File: src/rtl/reg_file_wb_arbiter.sv
// Write-back arbiter for the single reg_file write port: round-robin ALU/load grant,
// registered write port, and a per-register pending-write scoreboard for RAW hazard checks.
module reg_file_wb_arbiter #(
  parameter int DATA_WIDTH = 32,
  parameter int NUM_REGS   = 32,
  parameter int ADDR_WIDTH = 5
) (
  input  logic                  clk,
  input  logic                  rst,
  input  logic                  alu_valid,
  output logic                  alu_ready,
  input  logic [ADDR_WIDTH-1:0] alu_rd,
  input  logic [DATA_WIDTH-1:0] alu_data,
  input  logic                  mem_valid,
  output logic                  mem_ready,
  input  logic [ADDR_WIDTH-1:0] mem_rd,
  input  logic [DATA_WIDTH-1:0] mem_data,
  input  logic                  issue_valid,
  input  logic [ADDR_WIDTH-1:0] issue_rd,
  input  logic [ADDR_WIDTH-1:0] rs1,
  input  logic [ADDR_WIDTH-1:0] rs2,
  output logic                  rs1_busy,
  output logic                  rs2_busy,
  output logic [ADDR_WIDTH:0]   pending_cnt,
  output logic                  wr_en,
  output logic [ADDR_WIDTH-1:0] wr_reg,
  output logic [DATA_WIDTH-1:0] wr_data
);

  localparam int CW = ADDR_WIDTH + 1;

  typedef enum logic {GNT_ALU = 1'b0, GNT_MEM = 1'b1} grant_e;

  grant_e                last_grant_q, last_grant_d;
  logic                  alu_gnt, mem_gnt, xfer;
  logic [ADDR_WIDTH-1:0] sel_rd;
  logic [DATA_WIDTH-1:0] sel_data;

  logic                  wr_en_q, wr_en_d;
  logic [ADDR_WIDTH-1:0] wr_reg_q, wr_reg_d;
  logic [DATA_WIDTH-1:0] wr_data_q, wr_data_d;

  logic [NUM_REGS-1:0]   busy_q, busy_d;
  logic [CW-1:0]         pending_cnt_q, pending_cnt_d;
  logic                  sb_set, sb_clr, cnt_inc, cnt_dec;

  // NOTE: every always_comb output gets a default first so no path leaves it unassigned (no latch).
  always_comb begin
    alu_gnt      = alu_valid && (!mem_valid || (last_grant_q == GNT_MEM));
    mem_gnt      = mem_valid && !alu_gnt;
    xfer         = alu_gnt || mem_gnt;
    sel_rd       = alu_gnt ? alu_rd   : mem_rd;
    sel_data     = alu_gnt ? alu_data : mem_data;

    last_grant_d = last_grant_q;
    if (alu_gnt)      last_grant_d = GNT_ALU;
    else if (mem_gnt) last_grant_d = GNT_MEM;

    // Writes to x0 complete the handshake but never reach the register file.
    wr_en_d   = xfer && (sel_rd != '0);
    wr_reg_d  = xfer ? sel_rd   : wr_reg_q;
    wr_data_d = xfer ? sel_data : wr_data_q;
  end

  always_comb begin
    sb_set = issue_valid && (issue_rd != '0);
    sb_clr = wr_en_q;

    // Clear first, then set: a new reservation survives the commit of the old producer.
    busy_d = busy_q;
    if (sb_clr) busy_d[wr_reg_q] = 1'b0;
    if (sb_set) busy_d[issue_rd] = 1'b1;

    cnt_inc = sb_set && !busy_q[issue_rd];
    cnt_dec = sb_clr && busy_q[wr_reg_q] && !(sb_set && (issue_rd == wr_reg_q));
    pending_cnt_d = pending_cnt_q + CW'(cnt_inc) - CW'(cnt_dec);
  end

  // NOTE: sequential state uses non-blocking assignments so all flops sample pre-edge values.
  always_ff @(posedge clk or posedge rst) begin
    if (rst) begin
      last_grant_q  <= GNT_MEM;
      wr_en_q       <= 1'b0;
      wr_reg_q      <= '0;
      wr_data_q     <= '0;
      // NOTE: the busy vector is reset, not left to power-up, because reset must drop all reservations.
      busy_q        <= '0;
      pending_cnt_q <= '0;
    end else begin
      last_grant_q  <= last_grant_d;
      wr_en_q       <= wr_en_d;
      wr_reg_q      <= wr_reg_d;
      wr_data_q     <= wr_data_d;
      busy_q        <= busy_d;
      pending_cnt_q <= pending_cnt_d;
    end
  end

  assign alu_ready   = alu_gnt;
  assign mem_ready   = mem_gnt;
  assign wr_en       = wr_en_q;
  assign wr_reg      = wr_reg_q;
  assign wr_data     = wr_data_q;
  assign pending_cnt = pending_cnt_q;
  assign rs1_busy    = busy_q[rs1];
  assign rs2_busy    = busy_q[rs2];

endmodule

File: config.mk
export PLATFORM = asap7
export DESIGN_NAME = reg_file_wb_arbiter
export DESIGN_NICKNAME = d
export VERILOG_FILES = /design/src/rtl/reg_file_wb_arbiter.sv
export SDC_FILE = /design/constraint.sdc
export NUM_CORES = 1
export LEC_CHECK = 0
export BUFFER_PORTS_ARGS = -buffer_cell BUFx4_ASAP7_75t_R
export CAP_MARGIN = 5
export CORE_UTILIZATION = 60
export CORNER = BC
export CTS_CLUSTER_SIZE = 14
export DETAILED_ROUTE_END_ITERATION = 10
export HOLD_SLACK_MARGIN = 3.0
export PLACE_DENSITY = 0.88
export SYNTH_ARGS = -nofsm -noshare
export SYNTH_HDL_FRONTEND = slang
export SYNTH_SLANG_ARGS = --single-unit
File: constraint.sdc
# times in ps, capacitances in fF
create_clock -name clk -period 590 [get_ports clk]
set_input_delay 88.5 -clock clk [delete_from_list [all_inputs] [get_ports clk]]
set_output_delay 88.5 -clock clk [all_outputs]
set_load 10 [all_outputs]
==> qor.yml, run 1 <==
syn_area_um2: 79.5
r2r_cells: 13
grt_pass1_wl_um: 3040
r2r-end: "pending_cnt[4]"
finalCritPeriodShare_pct: 62.4
syn_avg_cell_area_um2: 0.127
ys_seq_elements: 77
combPwrFrac_pct: 51.1
synth-adder-area-share_pct: 0.257
avgViaCountPerCell: 7.64
crit_type: "flip-flop to flip-flop"
crit_chain: "INVx1, AND3x1, AO32x1, AO22x1, OA31x2, NOR2x1, OR2x2, NAND2x1, FAx1, INVx1, AND4x1, AO21x1, XNOR2x2"
synth_comb_area_leader: "compound AO/OA/AOI/OAI gates"
h-tree-depth: 3
synthCells: 628
ant_nets: 0
dp.final_hpwl_um: 1540
ys_warn_count: 1
areaGrowthSynthToFinish_pct: 22.3
cp-start-kind: "flip-flop"
routed_wirelength_um: 1980
slew_viol_final: 0
hold_buffers: 0
top_usage_layer: "M2"
drc: 0
grt_setup_unrepaired: "no"
grt_use_total_pct: 13.1
path_buf_inv: 2
row_count: 42
hold_depth: 1
root_buffer: "BUFx4"
synth_cell_types: 32
outcome: "finished, final reports clean"
synth-compound-area-share_pct: 28.5
grt_overflow: 0
cpMostUsedCell: "INVx1"
finalNetCount: 906
worst_slew_pin_slew_ps: 181
critPathSlowestCell: "DFFASRHQNx1"
start_util_pct: 61.3
die_h_um: 13.5
clockPowerShare_pct: 12.4
die_x_um: 13.5
m3_usage_pct: 25.7
cp_max_fo: 14
postCtsSetupRepairBufs: 0
synth-simple-area-share_pct: 22.4
drt_pass1_iterations: 5
port_buffers: 141
use_m4_pct: 4.15
placed_area_um2: 95.9
cts_buffers: 9
fin_area_um2: 97.2
p_int_uw: 520
vdd_drop_max_mv: 3.06
cp_top_family: "simple AND/OR/NAND/NOR gates"
clk_pin_slew_worst_paths_ps: 19
hold_path.class: "flip-flop to flip-flop"
tns_ps: 0
finClkSkew_ps: 3.54
min_to: "busy_q[0]"
critPathMaxStageDelay_ps: 77
endpoint_kind: "flip-flop"
seqPwrFrac_pct: 36.5
antenna_cells: 0
p_leak_nw: 50.3
grt_max_degree: 43
wl_per_cell_um: 2.20
grt_pass1_vias: 6399
synth_xor_area_share_pct: 2.27
final_cell_mix: "150 x BUFx4, 88 x INVx1, 77 x DFFASRHQNx1, 77 x TIEHIx1, 65 x AO21x1"
worstSkewPairLatency_ps: 48
use_m2_pct: 28.6
vias: 6862
ys_seq_area_share_pct: 36.7
io_pins: 142
dieArea_um2: 183
maxCapViolations: 0
cts.path.max_buffers: 2
powerDensity_nw_per_um2: 9410
dpl_worst_slack_ps: 192
cts_tree: "done"
cts-resized-gates: 0
cp.arrival_ps: 405
layout_commonest_cell: "BUFx4"
first_iter_violations: 225
reg2reg_slack_ps: 222
drive_gt1_share_pct: 34.2
fp.coreArea_um2: 130
p_switching_uw: 395
setup_slack_ps: 222
fmax_mhz: 2720
setup_viol: 0
place_congestion: 0.650
period_needed_ps: 368
hp-start: "busy_q[0]"
hold_violations: 0
clock-sinks: 77
max_slew_margin_pct: 43.3
p_sw_share_pct: 43.2
r2r-start: "wr_reg[2]"
crit_required_ps: 627
-- power by group through the flow --
stage	clock network, mW	logic [mW]	registers [mW]
floorplan	0	0.396	0.310
global placement	0	0.457	0.335
detailed placement	0	0.463	0.337
CTS	0.113	0.465	0.332
global route	0.120	0.483	0.336
finish	0.113	0.468	0.334
-- metal layers --
metal / vias to the layer above / routed length [µm]
M7: - / 0
M6: 0 / 0
M5: 0 / 157
M4: 157 / 274
M3: 687 / 941
M2: 3568 / 602
M1: 2450 / -
-- synthesized netlist by cell type --
master / count / area, µm²
DFFASRHQNx1: 77 / 29.2
OA21x2: 10 / 1.02
OR3x1: 30 / 2.62
XOR2x1: 1 / 0.175
BUFx3: 4 / 0.350
AO32x1: 5 / 0.583
BUFx4f: 2 / 0.233
OAI21x1: 27 / 3.15
FAx1: 1 / 0.204
OA31x2: 1 / 0.219
AND2x4: 1 / 0.146
BUFx2: 39 / 2.84
INVx1: 89 / 3.89
XNOR2x1: 2 / 0.350
AO22x1: 4 / 0.525
BUFx12f: 2 / 0.525
AND3x1: 35 / 3.06
OR5x1: 1 / 0.117
AOI21x1: 7 / 0.816
XNOR2x2: 4 / 0.642
NOR2x1: 22 / 1.92
OR2x2: 7 / 0.612
TIEHIx1: 1 / 0.0437
NAND2x1: 50 / 4.37
OA211x2: 45 / 5.25
OR3x2: 1 / 0.102
AO221x1: 37 / 5.39
XOR2x2: 4 / 0.642
AND4x1: 4 / 0.408
AND2x2: 47 / 4.11
OR4x1: 3 / 0.306
AO21x1: 65 / 5.69
-- worst max-delay path by stage --
| stage | slack (ps) | from | endpoint | cells after the start |
|---|---|---|---|---|
| detailed placement | 192 | issue_rd[1] | pending_cnt[4] | 14 |
| floorplan | 221 | issue_rd[3] | pending_cnt[4] | 14 |
| global placement | 200 | issue_rd[1] | pending_cnt[4] | 14 |
| finish | 222 | wr_reg[2] | pending_cnt[4] | 13 |
| CTS | 223 | alu_valid | alu_ready | 5 |
| global route | 215 | alu_valid | alu_ready | 5 |
-- metrics by stage --
stage                     cells  total power, mW  hold slack [ps]  utilization [%]
after floorplan             704            0.707             35.7                -
after global placement      884            0.792             37.1             73.9
after detailed placement    884            0.800             37.3             73.9
after CTS                   898            0.910             37.4             74.9
after global routing        898            0.939             39.1             74.9
final                       898            0.915             37.9             74.9
-- area by class of cell --
type	instances	area, µm²
Timing Repair Buffer	143	14.6
Tie cell	77	3.37
Clock buffer	10	0.991
Multi-Input combinational cell	414	42.4
Clock inverter	4	0.321
Tap cell	84	2.45
Sequential cell	77	29.2
Inverter	89	3.91
Fill cell	697	32.6
-- cells by family after synthesis --
kind of cell | count (synthesis)
adder cells (fa/ha/maj) | 1
AND/OR/NAND/NOR | 201
XOR/XNOR | 11
AO/OA/AOI/OAI | 201
other | 1
flip-flops | 77
buffers and inverters | 136
Power figures use the tool's default switching activity.
==> run 2, diff against run 1 <==
- CORE_UTILIZATION: 60 -> 56
- PLACE_DENSITY: 0.88 -> 0.83
- clock period: 590 -> 370 ps (I/O delays scaled with it)
==> qor.yml, run 2 (synthesis gave the netlist of run 1 again) <==
outcome: "finished, final reports clean"
cts.path.max_buffers: 2  # unchanged
grt_overflow: 0  # unchanged
path_buf_inv: 2  # unchanged
m4_wirelength_um: 263  # -4.0%
cp_max_fo: 9  # -5
grt_max_degree: 51  # +19%
tns_ps: 0  # unchanged
p_leak_nw: 51.4  # +2.1%
root_buffer: "BUFx4"
routed_wirelength_um: 1960  # -0.76%
fp.coreArea_um2: 138  # +6.2%
maxCapViolations: 0  # unchanged
h-tree-depth: 3  # unchanged
powerDensity_nw_per_um2: 15100  # +60%
cp_top_family: "simple AND/OR/NAND/NOR gates"
finalCritPeriodShare_pct: 94.1  # +32 points
critPathLaunch: "wr_reg[0]"
crit_chain: "INVx1, AND2x2, AO32x1, AO22x1, OA31x2, AND2x4, OR2x2, NAND2x1, FAx1, INVx1, AND4x1, AO21x1, XNOR2x2"
hp-start: "mem_data[8]"
dieArea_um2: 194  # +6.1%
row_count: 43  # +2.4%
vdd_drop_max_mv: 5.59  # +82%
grt_pass1_wl_um: 3070  # +0.99%
drt_pass1_iterations: 4  # -1
max_slew_margin_pct: 47.0  # +3.7 points
hold_path.class: "input port to flip-flop"
slew_viol_final: 0  # unchanged
place_congestion: 0.617  # -5.0%
final_cell_mix: "150 x BUFx4, 88 x INVx1, 77 x DFFASRHQNx1, 77 x TIEHIx1, 65 x AO21x1"
vias: 6822  # -0.58%
layout_commonest_cell: "BUFx4"
endpoint_kind: "flip-flop"
fillers: 739  # +6.0%
io_pins: 142  # unchanged
die_x_um: 13.9  # +3.0%
worst_slew_pin_slew_ps: 170  # -11.7 ps
antenna_cells: 0  # unchanged
avgViaCountPerCell: 7.47  # -2.2%
cts-resized-gates: 0  # unchanged
finClkSkew_ps: 3.67  # +0.137 ps
cts_buffers: 9  # unchanged
crit_required_ps: 404  # -223 ps
dp.final_hpwl_um: 1570  # +1.9%
worstSkewPairLatency_ps: 48  # about the same
critPathMaxStageDelay_ps: 68  # -9 ps
cp.arrival_ps: 383  # -23 ps
drc: 0  # unchanged
finalNetCount: 917  # +1.2%
clock-sinks: 77  # unchanged
routed-wl-m3_um: 912  # -3.1%
cpMostUsedCell: "INVx1"
r2r-start: "wr_reg[0]"
ant_nets: 0  # unchanged
crit_type: "flip-flop to flip-flop"
grt_pass1_vias: 6282  # -1.8%
first_iter_violations: 225  # unchanged
grt_use_total_pct: 12.4  # -0.78 points
port_buffers: 141  # unchanged
postCtsSetupRepairBufs: 0  # unchanged
clk_pin_slew_worst_paths_ps: 20  # about the same
hold_violations: 0  # unchanged
cts_tree: "done"
setup_viol: 0  # unchanged
period_needed_ps: 348  # -19.8 ps
final_util_pct: 71.6  # -3.2 points
die_h_um: 13.9  # +3.0%
areaGrowthSynthToFinish_pct: 24.3
drt-m2-wl_um: 622  # +3.3%
grt_setup_unrepaired: "no"
critPathSlowestCell: "DFFASRHQNx1"
fmax_mhz: 2870  # +5.7%
drive_gt1_share_pct: 35.2  # +1.0 points
wl_per_cell_um: 2.15  # -2.4%
start_util_pct: 57.7  # -3.6 points
cp-start-kind: "flip-flop"
hold_buffers: 0  # unchanged
[run 2: worst paths after layout]
path / endpoint / cells after the start / slack, ps
max: pending_cnt[4] / 13 / 22
min: wr_data[8] / 2 / 24
max reg2reg: pending_cnt[4] / 13 / 22
min reg2reg: busy_q[0] / 1 / 38
max in group asynchronous: wr_data[12] / 3 / 227
min in group asynchronous: busy_q[25] / 2 / 45
[run 2: layout make-up]
class	count	area, µm²	share of cell area (%)
timing repair buffer	154	15.6	15.8
clock inverter	4	0.583	0.590
multi-input combinational	414	42.4	42.9
clock buffer	12	1.24	1.25
tap	86	2.51	2.54
inverter	89	3.91	3.95
sequential	77	29.2	29.5
tie	77	3.37	3.41
[run 2: routing by layer]
layer | part of all wire (%) | vias up | track usage, %
M7 | 0 | - | 0
M5 | 8.2 | 4 | 6.29
M4 | 13 | 151 | 4.76
M1 | - | 2472 | -
M6 | 0 | 0 | 0
M3 | 47 | 664 | 23.7
M2 | 32 | 3531 | 26.3
[run 2: metrics by stage]
stage                     hold WS, ps  total power, mW  cells  worst slack (ps)  area [µm²]
final                            24.5             1.49    913              21.8        98.8
after global routing             21.5             1.53    913              12.7        98.8
after CTS                        23.5             1.48    913              25.1        98.8
after detailed placement         38.0             1.29    897              10.5        97.0
after global placement           37.4             1.27    897              17.6        97.0
after floorplan                  35.7             1.13    704              33.3        82.8
[run 2: where the power goes]
group	switching, mW	leakage (nW)	internal [mW]	total (mW)
clock	0.117	1.21	0.0846	0.202
sequential	0.121	9.13	0.409	0.530
combinational	0.399	41.0	0.358	0.757
total	0.638	51.4	0.851	1.49
